$ cat src/rtl/audio_pkg.sv
// audio_pkg: shared FSM state encoding and default sample width for the AXI-stream/I2S bridges.
// Contents:
//   WORD_LENGTH_DEFAULT - default bits per channel sample
//   state_t             - 3-bit state type: INIT=0, IDLE=1, SEND_L=2, SEND_R=3, SYNC=4
package audio_pkg;
    localparam int WORD_LENGTH_DEFAULT = 16;
    typedef enum logic [2:0] {
        INIT   = 3'd0,
        IDLE   = 3'd1,
        SEND_L = 3'd2,
        SEND_R = 3'd3,
        SYNC   = 3'd4
    } state_t;
endpackage

$ cat src/rtl/i2s_clk_edge_det.sv
// i2s_clk_edge_det: registered one-cycle pulse on each falling edge of the I2S bit clock.
// Ports:
//   clk     in  - system clock
//   rst     in  - synchronous active-high reset
//   clk_i2s in  - I2S bit clock, sampled as data
//   fall    out - pulse asserted in the cycle after clk first samples clk_i2s low
module i2s_clk_edge_det (
    input  logic clk,
    input  logic rst,
    input  logic clk_i2s,
    output logic fall
);
    logic r_clk_i2s_d;
    logic r_fall;

    always_ff @(posedge clk) begin
        if (rst) begin
            r_clk_i2s_d <= 1'b0;
            r_fall      <= 1'b0;
        end else begin
            r_clk_i2s_d <= clk_i2s;
            r_fall      <= r_clk_i2s_d & ~clk_i2s;
        end
    end

    assign fall = r_fall;
endmodule

$ cat src/rtl/axis_master_if.sv
// axis_master_if: accepts a stereo frame from the I2S receiver and emits it as AXI-stream beats.
// Optional feature macro: AXIS_MASTER_MONO_EN (one averaged beat per frame instead of L then R).
// Ports:
//   clk, rst    in  - system clock, synchronous active-high reset
//   clk_i2s     in  - I2S bit clock; its falling edge re-arms frame acceptance
//   i2s_data    in  - stereo frame, left in upper half, right in lower half
//   i2s_valid   in  - frame available
//   i2s_ready   out - block can accept a frame
//   axis_data   out - AXI-stream sample
//   axis_valid  out - AXI-stream valid
//   axis_ready  in  - AXI-stream ready
//   axis_last   out - final beat of a frame
//   drop_count  out - saturating count of frames missed while busy
module axis_master_if
    import audio_pkg::*;
#(
    parameter int WORD_LENGTH = WORD_LENGTH_DEFAULT
) (
    input  logic                     clk,
    input  logic                     rst,
    input  logic                     clk_i2s,
    input  logic [2*WORD_LENGTH-1:0] i2s_data,
    input  logic                     i2s_valid,
    output logic                     i2s_ready,
    output logic [WORD_LENGTH-1:0]   axis_data,
    output logic                     axis_valid,
    input  logic                     axis_ready,
    output logic                     axis_last,
    output logic [7:0]               drop_count
);
    state_t                 r_state;
    logic                   r_i2s_ready;
    logic [WORD_LENGTH-1:0] r_axis_data;
    logic                   r_axis_valid;
    logic                   r_axis_last;
    logic [7:0]             r_drop_count;
    logic                   w_fall;
    logic                   w_busy;

    i2s_clk_edge_det u_edge (
        .clk     (clk),
        .rst     (rst),
        .clk_i2s (clk_i2s),
        .fall    (w_fall)
    );

    assign w_busy = (r_state != IDLE) && (r_state != INIT);

`ifdef AXIS_MASTER_MONO_EN
    // Sign-extend both channels so the sum cannot overflow; >>> floors toward -inf.
    logic signed [WORD_LENGTH:0] w_sum;
    assign w_sum = $signed({i2s_data[2*WORD_LENGTH-1], i2s_data[2*WORD_LENGTH-1:WORD_LENGTH]})
                 + $signed({i2s_data[WORD_LENGTH-1], i2s_data[WORD_LENGTH-1:0]});
`else
    logic [WORD_LENGTH-1:0] r_right;
`endif

    always_ff @(posedge clk) begin
        if (rst) begin
            r_state      <= INIT;
            r_i2s_ready  <= 1'b0;
            r_axis_data  <= '0;
            r_axis_valid <= 1'b0;
            r_axis_last  <= 1'b0;
            r_drop_count <= 8'd0;
`ifndef AXIS_MASTER_MONO_EN
            r_right      <= '0;
`endif
        end else begin
            if (w_fall && w_busy && i2s_valid && r_drop_count != 8'hFF)
                r_drop_count <= r_drop_count + 8'd1;
            case (r_state)
                INIT: begin
                    r_i2s_ready <= 1'b1;
                    r_state     <= IDLE;
                end
                IDLE: begin
                    if (i2s_valid && r_i2s_ready) begin
                        r_i2s_ready  <= 1'b0;
                        r_axis_valid <= 1'b1;
`ifdef AXIS_MASTER_MONO_EN
                        r_axis_data  <= WORD_LENGTH'(w_sum >>> 1);
                        r_axis_last  <= 1'b1;
                        r_state      <= SEND_R;
`else
                        r_axis_data  <= i2s_data[2*WORD_LENGTH-1:WORD_LENGTH];
                        r_right      <= i2s_data[WORD_LENGTH-1:0];
                        r_axis_last  <= 1'b0;
                        r_state      <= SEND_L;
`endif
                    end
                end
                SEND_L: begin
`ifndef AXIS_MASTER_MONO_EN
                    if (axis_ready) begin
                        r_axis_data <= r_right;
                        r_axis_last <= 1'b1;
                        r_state     <= SEND_R;
                    end
`else
                    r_state <= SEND_R;
`endif
                end
                SEND_R: begin
                    if (axis_ready) begin
                        r_axis_valid <= 1'b0;
                        r_axis_last  <= 1'b0;
                        r_state      <= SYNC;
                    end
                end
                SYNC: begin
                    // fall is only sampled once already in SYNC, so a pulse coinciding with entry is skipped
                    if (w_fall) begin
                        r_i2s_ready <= 1'b1;
                        r_state     <= IDLE;
                    end
                end
                default: r_state <= INIT;
            endcase
        end
    end

    assign i2s_ready  = r_i2s_ready;
    assign axis_data  = r_axis_data;
    assign axis_valid = r_axis_valid;
    assign axis_last  = r_axis_last;
    assign drop_count = r_drop_count;
endmodule

$ cat config.mk
export PLATFORM = ihp-sg13g2
export DESIGN_NAME = axis_master_if
export DESIGN_NICKNAME = d
export VERILOG_FILES = /design/src/rtl/audio_pkg.sv /design/src/rtl/i2s_clk_edge_det.sv /design/src/rtl/axis_master_if.sv
export SDC_FILE = /design/constraint.sdc
export NUM_CORES = 1
export LEC_CHECK = 0
export BUFFER_PORTS_ARGS = -buffer_cell sg13g2_buf_2
export CAP_MARGIN = 20
export CELL_PAD_IN_SITES_DETAIL_PLACEMENT = 1
export CELL_PAD_IN_SITES_GLOBAL_PLACEMENT = 1
export CORE_MARGIN = 24
export CORE_UTILIZATION = 42
export DETAILED_ROUTE_END_ITERATION = 8
export GPL_TIMING_DRIVEN = 0
export PLACE_DENSITY = 0.86
export SYNTH_ARGS = -nofsm -noshare
export SYNTH_HDL_FRONTEND = slang
export SYNTH_SLANG_ARGS = --single-unit
$ cat constraint.sdc
create_clock -name clk -period 1.1 [get_ports clk]
set_input_delay 0.165 -clock clk [delete_from_list [all_inputs] [get_ports clk]]
set_output_delay 0.165 -clock clk [all_outputs]
set_load 0.05 [all_outputs]
$ cat ihp-sg13g2_excerpts/config.mk
# Excerpt of ihp-sg13g2/config.mk
# The design's config.mk overrides what is set with ?=.
export DONT_USE_CELLS += \
sg13g2_lgcp_1 \
sg13g2_sighold \
sg13g2_slgcp_1 \
sg13g2_dfrbp_2
export CORE_MARGIN ?= 17.5
export PLACE_DENSITY ?= 0.65
export MIN_ROUTING_LAYER    ?= Metal2
export MAX_ROUTING_LAYER    ?= Metal5
$ cat ihp-sg13g2_excerpts/tech.lef
# Excerpt of ihp-sg13g2/lef/sg13g2_tech.lef
LAYER Metal2
  TYPE ROUTING ;
  DIRECTION VERTICAL ;
  PITCH 0.48 ;
  WIDTH 0.20 ;
END Metal2
LAYER Metal3
  TYPE ROUTING ;
  DIRECTION HORIZONTAL ;
  PITCH 0.42 ;
  WIDTH 0.20 ;
END Metal3
LAYER Metal4
  TYPE ROUTING ;
  DIRECTION VERTICAL ;
  PITCH 0.48 ;
  WIDTH 0.20 ;
END Metal4
LAYER Metal5
  TYPE ROUTING ;
  DIRECTION HORIZONTAL ;
  PITCH 0.42 ;
  WIDTH 0.20 ;
END Metal5
# Excerpt of ihp-sg13g2/lef/sg13g2_stdcell.lef
SITE CoreSite
  CLASS CORE ;
  SIZE 0.48 BY 3.78 ;
END CoreSite
$ cat ihp-sg13g2_excerpts/setRC.tcl
# Excerpt of ihp-sg13g2/setRC.tcl
# Resistance in kohm and capacitance in pF, per um of wire. Final timing uses extracted values instead.
set_layer_rc -layer Metal2 -resistance 2.53519E-03 -capacitance 1.69121E-04
set_layer_rc -layer Metal3 -resistance 1.54329E-03 -capacitance 1.82832E-04
set_layer_rc -layer Metal4 -resistance 6.31424E-04 -capacitance 1.66454E-04
set_layer_rc -layer Metal5 -resistance 6.84051E-04 -capacitance 8.57431E-05
set_wire_rc -signal -resistance 2.07259E-03 -capacitance 1.73072E-04
set_wire_rc -clock -resistance 2.48603E-03 -capacitance 1.44812E-04
$ cat ihp-sg13g2_excerpts/cells.lib
/* An excerpt, not the whole library; the values are those that the flow read. Cells: for some kinds
   of gate, the type with the most total area after synthesis (run 1). It also covers part of the
   worst setup path after layout (run 1). Delay tables are given for some arcs of that path, cut to
   the rows and columns near its slews and loads. Where several tables fit an arc's edges, the
   slowest sets its delay; tables that set no delay on this path are left out. Everything else is
   left out. */
/* ihp-sg13g2/lib/sg13g2_stdcell_typ_1p20V_25C.lib */
library (sg13g2_stdcell_typ_1p20V_25C) {
  delay_model : table_lookup;
  capacitive_load_unit (1,pf);
  leakage_power_unit : "1pW";
  time_unit : "1ns";
  voltage_unit : "1V";
  nom_temperature : 25;
  nom_voltage : 1.2;
  operating_conditions (sg13g2_stdcell_typ_1p20V_25C) {
    process : 1;
    temperature : 25;
    voltage : 1.2;
  }
  lu_table_template (TIMING_DELAY_7x7ds1) {
    variable_1 : input_net_transition;
    variable_2 : total_output_net_capacitance;
  }
  cell (sg13g2_a21oi_1) {
    area : 9.072;
    cell_leakage_power : 114.477;
    pin (Y) {
      direction : "output";
      function : "!((A1*A2)+B1)";
    }
    pin (A1) {
      direction : "input";
      capacitance : 0.00301392;
    }
    pin (A2) {
      direction : "input";
      capacitance : 0.00304949;
    }
    pin (B1) {
      direction : "input";
      capacitance : 0.00287829;
    }
  }
  cell (sg13g2_a221oi_1) {
    area : 14.5152;
    pin (Y) {
      direction : "output";
      function : "!((A1*A2)+(B1*B2)+C1)";
      timing () {
        related_pin : "A2";
        timing_sense : negative_unate;
        timing_type : combinational;
        when : "(A1 * B1 * !B2 * !C1)";
        cell_rise (TIMING_DELAY_7x7ds1) {
          index_1 ("0.0186, 0.0966");
          index_2 ("0.001, 0.0234");
          values ( \
            "0.118621, 0.318279", \
            "0.148888, 0.349803" \
          );
        }
      }
    }
    pin (A1) {
      direction : "input";
      capacitance : 0.00296655;
    }
    pin (A2) {
      direction : "input";
      capacitance : 0.00300247;
    }
    pin (B1) {
      direction : "input";
      capacitance : 0.00292453;
    }
    pin (B2) {
      direction : "input";
      capacitance : 0.00302059;
    }
    pin (C1) {
      direction : "input";
      capacitance : 0.0028559;
    }
  }
  cell (sg13g2_and3_1) {
    area : 12.7008;
    cell_leakage_power : 146.662;
    pin (X) {
      direction : "output";
      function : "(A*B*C)";
    }
    pin (A) {
      direction : "input";
      capacitance : 0.00253572;
    }
    pin (B) {
      direction : "input";
      capacitance : 0.00251441;
    }
    pin (C) {
      direction : "input";
      capacitance : 0.00252248;
    }
  }
  cell (sg13g2_buf_1) {
    area : 7.2576;
    pin (X) {
      direction : "output";
      function : "A";
      timing () {
        related_pin : "A";
        timing_sense : positive_unate;
        timing_type : combinational;
        cell_fall (TIMING_DELAY_7x7ds1) {
          index_1 ("0.0186, 0.0966, 0.174");
          index_2 ("0.001, 0.0234, 0.039");
          values ( \
            "0.0526983, 0.107891, 0.142774", \
            "0.0854813, 0.142136, 0.177085", \
            "0.105421, 0.163464, 0.198522" \
          );
        }
      }
    }
    pin (A) {
      direction : "input";
      capacitance : 0.00226339;
    }
  }
  cell (sg13g2_buf_16) {
    area : 45.36;
    pin (X) {
      direction : "output";
      function : "A";
      timing () {
        related_pin : "A";
        timing_sense : positive_unate;
        timing_type : combinational;
        cell_fall (TIMING_DELAY_7x7ds1) {
          index_1 ("0.0186, 0.0966");
          index_2 ("0.001, 0.3744, 0.624");
          values ( \
            "0.0631229, 0.12956, 0.165312", \
            "0.100157, 0.167888, 0.203552" \
          );
        }
      }
    }
    pin (A) {
      direction : "input";
      capacitance : 0.0170499;
    }
  }
  cell (sg13g2_dfrbpq_1) {
    area : 48.9888;
    cell_leakage_power : 510.516;
    pin (Q) {
      direction : "output";
      function : "IQ";
    }
    pin (CLK) {
      direction : "input";
      capacitance : 0.00276968;
    }
    pin (D) {
      direction : "input";
      capacitance : 0.00141962;
    }
    pin (RESET_B) {
      direction : "input";
      capacitance : 0.00508666;
    }
    ff (IQ,IQN) {
      clear : "RESET_B'";
      clocked_on : "CLK";
      next_state : "D";
    }
  }
  cell (sg13g2_dfrbpq_2) {
    area : 50.8032;
    pin (Q) {
      direction : "output";
      function : "IQ";
      timing () {
        related_pin : "CLK";
        timing_sense : non_unate;
        timing_type : rising_edge;
        cell_fall (TIMING_DELAY_7x7ds1) {
          index_1 ("0.0186, 0.0966");
          index_2 ("0.001, 0.0468, 0.078");
          values ( \
            "0.166796, 0.229169, 0.264228", \
            "0.204373, 0.266674, 0.301771" \
          );
        }
      }
    }
    pin (CLK) {
      direction : "input";
      capacitance : 0.00277906;
    }
    pin (D) {
      direction : "input";
      capacitance : 0.00142328;
    }
    pin (RESET_B) {
      direction : "input";
      capacitance : 0.00513072;
    }
    ff (IQ,IQN) {
      clear : "RESET_B'";
      clocked_on : "CLK";
      next_state : "D";
    }
  }
  cell (sg13g2_nand2_1) {
    area : 7.2576;
    cell_leakage_power : 81.2456;
    pin (Y) {
      direction : "output";
      function : "!(A*B)";
    }
    pin (A) {
      direction : "input";
      capacitance : 0.00288593;
    }
    pin (B) {
      direction : "input";
      capacitance : 0.00297812;
    }
  }
  cell (sg13g2_nand2b_1) {
    area : 9.072;
    pin (Y) {
      direction : "output";
      function : "!(!A_N*B)";
      timing () {
        related_pin : "A_N";
        timing_sense : positive_unate;
        timing_type : combinational;
        cell_fall (TIMING_DELAY_7x7ds1) {
          index_1 ("0.0186, 0.0966, 0.174");
          index_2 ("0.001, 0.0234, 0.039");
          values ( \
            "0.0626503, 0.158686, 0.222765", \
            "0.0948581, 0.191487, 0.25572", \
            "0.11484, 0.211766, 0.276001" \
          );
        }
      }
    }
    pin (A_N) {
      direction : "input";
      capacitance : 0.00224218;
    }
    pin (B) {
      direction : "input";
      capacitance : 0.00302537;
    }
  }
  cell (sg13g2_nand3b_1) {
    area : 12.7008;
    pin (Y) {
      direction : "output";
      function : "!(!A_N*B*C)";
      timing () {
        related_pin : "A_N";
        timing_sense : positive_unate;
        timing_type : combinational;
        cell_fall (TIMING_DELAY_7x7ds1) {
          index_1 ("0.0186, 0.0966");
          index_2 ("0.001, 0.0234, 0.039");
          values ( \
            "0.0761481, 0.214057, 0.307378", \
            "0.107709, 0.245637, 0.339225" \
          );
        }
      }
    }
    pin (A_N) {
      direction : "input";
      capacitance : 0.00222256;
    }
    pin (B) {
      direction : "input";
      capacitance : 0.00297309;
    }
    pin (C) {
      direction : "input";
      capacitance : 0.00298984;
    }
  }
  cell (sg13g2_nor2_1) {
    area : 7.2576;
    cell_leakage_power : 82.9235;
    pin (Y) {
      direction : "output";
      function : "!(A+B)";
    }
    pin (A) {
      direction : "input";
      capacitance : 0.00304068;
    }
    pin (B) {
      direction : "input";
      capacitance : 0.00291906;
    }
  }
}
-- Use of the excerpt's cells after synthesis (run 1)
- instances and area (library cell ; number ; area (um^2)):
    dfrbpq_1 ; 48 ; 2351.5
    a21oi_1 ; 46 ; 417.3
    nand2_1 ; 39 ; 283.0
    a221oi_1 ; 17 ; 246.8
    and3_1 ; 17 ; 215.9
    nor2_1 ; 26 ; 188.7
    buf_1 ; 8 ; 58.1
    nand2b_1 ; 3 ; 27.2
    nand3b_1 ; 2 ; 25.4
    other types (20) ; 56 ; 580.6
    all cells ; 262 ; 4394.4

-- Slew, load and delay along the final worst setup path (run 1)
Extracted parasitics: loads include the wires, and delays are computed at the effective capacitance, not at the whole load.
- kind: reg-to-reg
- clock arrival at the launching flip-flop: 0.2310 ns
- arcs (library cell ; arc ; transitions ; input wire delay (ns) ; input slew (ns) ; output load (pF) ; arc delay (ns) ; output arrival (ns)):
    dfrbpq_2 ; CLK->Q ; rise->fall ; 0.0000 ; 0.0468 ; 0.0250 ; 0.2126 ; 0.4436
    buf_16 ; A->X ; fall->fall ; 0.0007 ; 0.0508 ; 0.0382 ; 0.0850 ; 0.5293
    nand2b_1 ; A_N->Y ; fall->fall ; 0.0002 ; 0.0239 ; 0.0180 ; 0.1377 ; 0.6672
    buf_1 ; A->X ; fall->fall ; 0.0002 ; 0.1136 ; 0.0050 ; 0.1001 ; 0.7675
    buf_1 ; A->X ; fall->fall ; 0.0000 ; 0.0282 ; 0.0251 ; 0.1154 ; 0.8830
    nand3b_1 ; A_N->Y ; fall->fall ; 0.0005 ; 0.0838 ; 0.0063 ; 0.1352 ; 1.0186
    a221oi_1 ; A2->Y ; fall->rise ; 0.0001 ; 0.0814 ; 0.0099 ; 0.2228 ; 1.2414
- arrival time: 1.2416 ns
- required time: 1.1694 ns
- setup slack: -0.0721 ns

==> summary.txt, run 1 <==
Layout
  • Area of the multi-input gates: 1860 um2
  • Cell Count, Final, Fillers Out: 432
  • Fill count: 695
  • Sequential cell area: 2360 um2
  • Ratio of cells with drive above 1 in the final layout: 0.303
  • Nets: 464
  • Most frequent cells in the layout: buf_2, tiehi, dfrbpq_1, a21oi_1, buf_1
  • Commonest non-fill, non-tap cell in the layout: buf_2
  • Diodes inserted: 0
  • Final Cell Area: 6210 um2
  • Layout area overhead: 41.3%

Floorplanning
  • Die area: 22,600 um2
  • Core area: 10,000 um2
  • Row cnt: 26
  • # Taps: 0
  • Chip Width: 150 um
  • Number of I/O pins: 64
  • Die Ht: 150 um
  • Initial core utilization: 0.437

CTS
  • TritonCTS clock tree: done
  • Worst-Skew Late Latency: 240 ps
  • Number of buffers created by CTS: 9
  • H-tree Lvls: 3
  • Clock Path Buffers: 2
  • CTS Hold Bufs: 0
  • TritonCTS Sinks: 48
  • Reg clk slew, reported paths: 60 ps
  • Clock root buffer: buf_4

Synth
  • Library cells used by synthesis: 29
  • Avg Inst Size Synth: 16.8 um2
  • Post-synthesis sequential area ratio: 0.535
  • Synth Register Bits: 48
  • Synth Instances: 262
  • Synth top area cells: dfrbpq_1, a21oi_1, nand2_1, a221oi_1, and3_1
  • Area leader, netlist: dfrbpq_1
  • Number of warnings issued by yosys: 1
  • Top cell type's share of synthesized area: 0.535
  • Mapped cell area: 4390 um2

Global routing
  • Vias in the first global route: 2,587
  • First-pass GRT wire length: 17,400 um
  • Metal2 usage: 0.185
  • Global route hottest layer: Metal2
  • GR Util Metal3: 0.109
  • GRT Total Usage: 0.0715
  • Metal4 usage: 0
  • Largest net degree at the start of global routing: 9
  • Initial antenna violation count: 0
  • Grt total ovfl: 0

STA
  • RSZ-0062 raised after global routing: yes
  • Fin. max-slew vios: 0
  • Tcrit/Tclk final: 1.07
  • Max-fanout violation count: 0
  • Final setup viols: 10
  • Final setup skew: 11.2 ps
  • Slew margin rel.: 0.884
  • Fin crit period: 1170 ps
  • Top achievable clock speed: 0.853 GHz
  • Final WS setup: -72.1 ps
  • Final hold violations: 0
  • Worst Tran Pin Value: 292 ps

Detailed routing
  • WL Metal3: 5510 um
  • Total Wirelength: 13,600 um
  • Routed len/inst: 31.4 um
  • DRT Pass-1 Iters: 4
  • Vias: 2,628
  • Vias per std cell: 6.08
  • Iter 0 DRT Violations: 271
  • ANT nets after route: 0
  • DRT Metal2 WL: 7010 um
  • Metal4 routed WL: 1010 um
  • Post-detailed-route DRC marker count: 0

Place
  • Placed wire-length estimate: 8330 um
  • IO Port Bufs: 62
  • Placer Congestion: 0.502
  • Placed insts: 388
  • Area of placed instances: 5420 um2

Power and ir drop
  • Max VDD drop: 7.96 mV
  • PD cells: 641 nW/um2
  • LEAKAGE: 229 nW
  • Total power: 3.98 mW

Critical path
  • CP delay by family, top: buffers and inverters
  • CP max-delay cell: a221oi_1
  • Worst path arrival time: 1240 ps
  • Crit end category: register
  • Critical path type: reg -> reg
  • Slowest cell delay on critical path: 220 ps
  • Flop2flop setup slack: -70 ps
  • CP Data Required Time: 1170 ps
  • Crit path top cell by count: buf_1
  • Buf+Inv Stages, Crit Path: 3
  • Cells along the critical path: buf_16 -> nand2b_1 -> buf_1 -> buf_1 -> nand3b_1 -> a221oi_1
  • Crit start category: register
  • CP Max Fanout: 8

Run status
  • Status: complete, but fails checks
  • Violated checks: setup timing

Hold path
  • Tightest Hold Check Type: in -> reg

Run
  • MaxCap Viol Count: 0
==> metrics by stage <==
| stage | setup TNS [ps] | hold WS (ps) | setup slack [ps] | utilization |
|---|---|---|---|---|
| 6_report | -176 | 69.7 | -72.1 | 0.618 |
| 3_5_place_dp | -10320 | 270 | -385 | 0.540 |
| 5_1_grt | -1540 | 42.8 | -104 | 0.618 |
| 4_1_cts | 0 | 58.5 | 0.499 | 0.585 |
| 3_3_place_gp | -121 | 261 | -35.7 | 0.527 |
| 2_1_floorplan | 0 | 223 | 19.1 | - |
==> synthesized netlist by cell type <==
cell and count:
a21o_1 1, dfrbpq_1 48, and4_1 1, o21ai_1 6, tiehi 1, or3_1 1
buf_1 8, nor3_1 6, nand2_1 39, nor4_1 1, nor2_1 26, or2_1 1
a21oi_1 46, buf_4 5, mux2_1 2, a221oi_1 17, nor2b_1 7, buf_8 2
nand3_1 2, a22oi_1 1, nand3b_1 2, nand4_1 1, nor2b_2 1, inv_1 8
nand2_2 1, and3_1 17, buf_2 5, nor2_2 3, nand2b_1 3
==> timing repair <==
item | 4_1_cts | 5_1_grt
setup endpoints to repair | 41 | 39
setup buffers | 16 | 17
pin swaps | 8 | 25
gates resized for setup | 31 | 41
==> registers in the layout, summed over array words and instances (netlist names) <==
name                flops
i2s_ready               1
drop_count              8
axis_data              16
u_edge.fall             1
axis_valid              1
r_right                16
axis_last               1
r_state                 3
u_edge.r_clk_i2s_d      1
==> where the power goes <==
group / switching, mW / internal, mW / total, mW
Sequential: 0.0387 / 2.47 / 2.50
Combinational: 0.374 / 0.288 / 0.662
Clock: 0.436 / 0.373 / 0.810
==> layer usage <==
metal	vias to the layer above	part of all wire
Metal4	2	0.074
Metal3	124	0.41
Metal1	1239	-
Metal2	1263	0.52
Metal5	-	0.0027
==> kinds of logic after synthesis <==
group / count (synthesis) / synth area share
other: 1 / 0.00165
AND/OR/NAND/NOR: 112 / 0.225
AO/OA/AOI/OAI: 71 / 0.169
multiplexers: 2 / 0.00826
buffers and inverters: 28 / 0.0607
flip-flops: 48 / 0.535
==> worst paths after layout <==
| path | start | endpoint | cells after the start |
|---|---|---|---|
| min | clk_i2s | u_edge.fall | 2 |
| max reg2reg | r_state[2] | r_state[2] | 6 |
| max | r_state[2] | r_state[2] | 6 |
| min reg2reg | u_edge.r_clk_i2s_d | u_edge.fall | 2 |
==> cell type report <==
type,count,share of cell area
clock buffer,16,0.0292
timing repair buffer,110,0.191
multi-input combinational,185,0.299
buffer,17,0.0377
inverter,8,0.00701
sequential,48,0.380
tie,48,0.0561
==> worst register-to-register path, delay by kind of cell (launching register included) <==
family                 cells  stage delay (ps)
and+or+nand+nor            2              280
DFF                        1              210
AOI/OAI and AO/OA          1              220
buffers and inverters      3              310
Power figures use the tool's default switching activity.
==> inputs of run 2 (changes only) <==
- CELL_PAD_IN_SITES_DETAIL_PLACEMENT: 1 -> default
- CELL_PAD_IN_SITES_GLOBAL_PLACEMENT: 1 -> default
- PLACE_DENSITY: 0.86 -> 0.71
==> summary.txt, run 2 (same netlist as run 1, synthesis figures left out) <==
Run status
  • Status: complete, but fails checks
  • Violated checks: setup timing

Critical path
  • CP Max Fanout: 8
  • CP startpoint: r_state[2]
  • Crit start category: register
  • Worst path arrival time: 1200 ps
  • Buf+Inv Stages, Crit Path: 4
  • Critical path type: reg -> reg
  • Flop2flop setup slack: -10 ps
  • Cells along the critical path: buf_16 -> nor2_2 -> buf_8 -> nor2b_2 -> buf_8 -> buf_16 -> nor2_1 -> a221oi_1
  • Worst r2r dst: axis_data[0]
  • Crit Reg-Reg Startpoint: r_state[2]
  • CP endpoint: axis_data[0]
  • CP max-delay cell: dfrbpq_2
  • Crit end category: register
  • Slowest cell delay on critical path: 210 ps
  • R2R depth: 8
  • Critical Path Stages: 8
  • CP delay by family, top: buffers and inverters
  • CP Data Required Time: 1190 ps

Power and ir drop
  • LEAKAGE: 279 nW
  • PD cells: 633 nW/um2
  • Max VDD drop: 5.22 mV
  • Total power: 3.89 mW

STA
  • Fin. max-slew vios: 0
  • Hold WS: 66.2 ps
  • Tcrit/Tclk final: 1.01
  • Fin crit period: 1110 ps
  • Slew margin rel.: 0.894
  • Final WS setup: -11.5 ps
  • Max-fanout violation count: 0
  • Final setup skew: 6.91 ps
  • Final hold violations: 0
  • TNS Setup: -11.5 ps
  • Worst Tran Pin Value: 265 ps
  • Top achievable clock speed: 0.900 GHz
  • RSZ-0062 raised after global routing: yes
  • Final setup viols: 1

Layout
  • Most frequent cells in the layout: buf_2, tiehi, dfrbpq_1, a21oi_1, nand2_1
  • Cell Count, Final, Fillers Out: 426
  • Nets: 458
  • Commonest non-fill, non-tap cell in the layout: buf_2
  • Ratio of cells with drive above 1 in the final layout: 0.284
  • Layout area overhead: 39.8%
  • Diodes inserted: 0

Detailed routing
  • DRT Pass-1 Iters: 4
  • ANT nets after route: 0
  • Vias: 2,313
  • Post-detailed-route DRC marker count: 0
  • Vias per std cell: 5.43
  • Iter 0 DRT Violations: 233
  • Routed len/inst: 24.5 um
  • Total Wirelength: 10,400 um

Global routing
  • First-pass GRT wire length: 15,400 um
  • Largest net degree at the start of global routing: 9
  • Initial antenna violation count: 0
  • GRT Total Usage: 0.0627
  • Vias in the first global route: 2,388
  • Grt total ovfl: 0

Floorplanning
  • Die Ht: 150 um
  • Number of I/O pins: 64
  • Core area: 10,000 um2
  • Die area: 22,600 um2
  • Row cnt: 26
  • Initial core utilization: 0.437
  • # Taps: 0
  • Chip Width: 150 um

Place
  • Placer Congestion: 0.497
  • Dpl ws: -405 ps
  • Placed insts: 388
  • Placed wire-length estimate: 7890 um
  • IO Port Bufs: 62

CTS
  • Reg clk slew, reported paths: 50 ps
  • Clock Path Buffers: 2
  • TritonCTS clock tree: done
  • Worst-Skew Late Latency: 230 ps
  • TritonCTS Sinks: 48
  • Number of buffers created by CTS: 9
  • H-tree Lvls: 3
  • Clock root buffer: buf_4

Run
  • MaxCap Viol Count: 0

Hold path
  • Tightest Hold Check Type: in -> reg
-- run 2: cell count changes in the layout (fill, tap and decap cells not counted), sizes merged --
cell	delta
buf	-6
-- run 2: layout make-up --
class / instances / area (um2)
clock buffers: 16 / 181
tie cells: 48 / 348
repair buffers: 104 / 1160
plain buffers: 17 / 230
inverters: 8 / 43.5
multi-input cells: 185 / 1820
flip-flops and latches: 48 / 2360
fillers: 550 / 3910
-- run 2: worst min-delay path by stage --
stage                       start     endpoint  slack, ps  depth (start not counted)
3_5_place_dp   u_edge.r_clk_i2s_d  u_edge.fall        260                          2
5_1_grt                   clk_i2s  u_edge.fall         50                          2
3_3_place_gp   u_edge.r_clk_i2s_d  u_edge.fall        260                          2
2_1_floorplan             clk_i2s  u_edge.fall        220                          1
4_1_cts                   clk_i2s  u_edge.fall         60                          2
6_report                  clk_i2s  u_edge.fall         70                          2
-- run 2: worst register-to-register path, stage delays in order, from the launching register on --
cell      delay (ps)
dfrbpq_2         210
buf_16            80
nor2_2            90
buf_8            100
nor2b_2          150
buf_8            110
buf_16            70
nor2_1            30
a221oi_1         130
-- run 2: repair_timing --
item	in CTS	in global routing
resized for setup	33	32
pin swaps	9	10
setup buffers	19	7
hold buffers	0	0
endpoints found under the setup margin	40	34
-- run 2: per-stage QoR --
step | utilization | area (um2)
2_1_floorplan | - | 4740
3_3_place_gp | 0.527 | 5300
3_5_place_dp | 0.540 | 5420
4_1_cts | 0.587 | 5900
5_1_grt | 0.611 | 6140
6_report | 0.611 | 6140
-- run 2: power by group --
part	internal [mW]	switching, mW
clock network	0.372	0.400
logic	0.287	0.330
registers	2.47	0.0340
-- run 2: layer usage --
layer   vias to the layer above  track usage  routed length, um  part of all wire
Metal2                     1027        0.164               5550              0.53
Metal1                     1234            -                  -                 -
Metal5                        -            0                  0                 0
Metal4                        0            0                369             0.035
Metal3                       52       0.0950               4530              0.43
==> inputs of run 3 (changes only) <==
- RECOVER_POWER: default -> 100
==> summary.txt, run 3 (same netlist as run 1, synthesis figures left out) <==
STA
  • Fin crit period: 1110 ps
  • Tcrit/Tclk final: 1.01
  • Final setup skew: 6.86 ps
  • Max-fanout violation count: 0
  • Worst Tran Pin Value: 266 ps
  • Final hold violations: 0
  • Hold WS: 69.5 ps
  • Final setup viols: 1
  • Slew margin rel.: 0.894
  • Top achievable clock speed: 0.902 GHz
  • RSZ-0062 raised after global routing: yes
  • TNS Setup: -8.44 ps
  • Fin. max-slew vios: 0
  • Final WS setup: -8.44 ps

Detailed routing
  • DRT Pass-1 Iters: 4
  • Vias: 2,344
  • Iter 0 DRT Violations: 216
  • Post-detailed-route DRC marker count: 0
  • Routed len/inst: 24.5 um
  • Vias per std cell: 5.50
  • DRT Metal2 WL: 5610 um
  • ANT nets after route: 0
  • WL Metal3: 4510 um
  • Metal4 routed WL: 277 um
  • Total Wirelength: 10,400 um

Layout
  • Diodes inserted: 0
  • Area of the multi-input gates: 1820 um2
  • Most frequent cells in the layout: buf_1, tiehi, buf_2, dfrbpq_1, a21oi_1
  • Sequential cell area: 2360 um2
  • Layout area overhead: 38.6%
  • Layout Utilization: 0.606
  • Final Cell Area: 6090 um2
  • Fill count: 564
  • Nets: 458
  • Commonest non-fill, non-tap cell in the layout: buf_1
  • Cell Count, Final, Fillers Out: 426
  • Ratio of cells with drive above 1 in the final layout: 0.221

Critical path
  • Worst path arrival time: 1200 ps
  • Critical path type: reg -> reg
  • CP Data Required Time: 1190 ps
  • CP Max Fanout: 8
  • Slowest cell delay on critical path: 210 ps
  • Crit end category: register
  • Cells along the critical path: buf_16 -> nor2_2 -> buf_8 -> nor2b_2 -> buf_8 -> buf_16 -> nor2_1 -> a221oi_1
  • CP max-delay cell: dfrbpq_2
  • Crit start category: register

Run status
  • Status: complete, but fails checks
  • Violated checks: setup timing

CTS
  • TritonCTS clock tree: done
  • Clock Path Buffers: 2
  • CTS Hold Bufs: 0
  • Clock root buffer: buf_4
  • H-tree Lvls: 3
  • TritonCTS Sinks: 48
  • Number of buffers created by CTS: 9
  • Reg clk slew, reported paths: 50 ps
  • Worst-Skew Late Latency: 230 ps

Floorplanning
  • Initial core utilization: 0.437
  • Row cnt: 26
  • Die area: 22,600 um2
  • Core area: 10,000 um2
  • Number of I/O pins: 64
  • # Taps: 0
  • Chip Width: 150 um
  • Die Ht: 150 um

Global routing
  • Vias in the first global route: 2,388
  • GRT Total Usage: 0.0627
  • Initial antenna violation count: 0
  • Largest net degree at the start of global routing: 9
  • First-pass GRT wire length: 15,400 um
  • Grt total ovfl: 0

Run
  • MaxCap Viol Count: 0

Place
  • Area of placed instances: 5420 um2
  • Placer Congestion: 0.497
  • Dpl ws: -405 ps
  • Placed insts: 388
  • Placed wire-length estimate: 7890 um
  • IO Port Bufs: 62

Power and ir drop
  • PD cells: 636 nW/um2
  • LEAKAGE: 278 nW
  • Max VDD drop: 5.24 mV
  • Total power: 3.88 mW

Hold path
  • Tightest Hold Check Type: in -> reg
-- run 3: changes by cell type in the layout (fill, tap and decap cells not counted) --
cell | before | now
buf_2 | 73 | 46
buf_1 | 35 | 62
-- run 3: cell type report --
| class | instances | share of cell area |
|---|---|---|
| Inverter | 8 | 0.00715 |
| Timing Repair Buffer | 104 | 0.182 |
| Sequential cell | 48 | 0.387 |
| Tie cell | 48 | 0.0572 |
| Multi-Input combinational cell | 185 | 0.299 |
| Clock buffer | 16 | 0.0298 |
| Buffer | 17 | 0.0378 |
-- run 3: final timing paths --
path / from / end / slack (ps) / cells after the start
setup / recovery: r_state[2] / axis_data[0] / -8 / 8
setup reg to reg: r_state[2] / axis_data[0] / -8 / 8
hold / removal: clk_i2s / u_edge.fall / 70 / 2
hold reg to reg: u_edge.r_clk_i2s_d / u_edge.fall / 270 / 2
-- run 3: repair_timing --
action / in CTS / in global routing
resized for setup: 33 / 32
endpoints found under the hold margin: 0 / 0
pin swaps: 9 / 10
setup buffers: 19 / 7
setup endpoints to repair: 40 / 34
-- run 3: where the power goes --
group	switching, mW	total [mW]	internal [mW]
registers	0.0330	2.50	2.47
logic	0.330	0.606	0.276
clock network	0.396	0.769	0.372
total	0.760	3.88	3.12
-- run 3: per-layer routing --
layer | global-route usage | part of all wire
Metal2 | 0.164 | 0.54
Metal4 | 0 | 0.027
Metal5 | 0 | 0.0030
Metal3 | 0.0950 | 0.43
-- run 3: critical path: cells and delay by family, from the launching register on --
kind                   cells  cell delay (ps)
AO/OA/AOI/OAI              1              130
AND/OR/NAND/NOR            3              270
flip-flops                 1              210
buffers and inverters      4              360
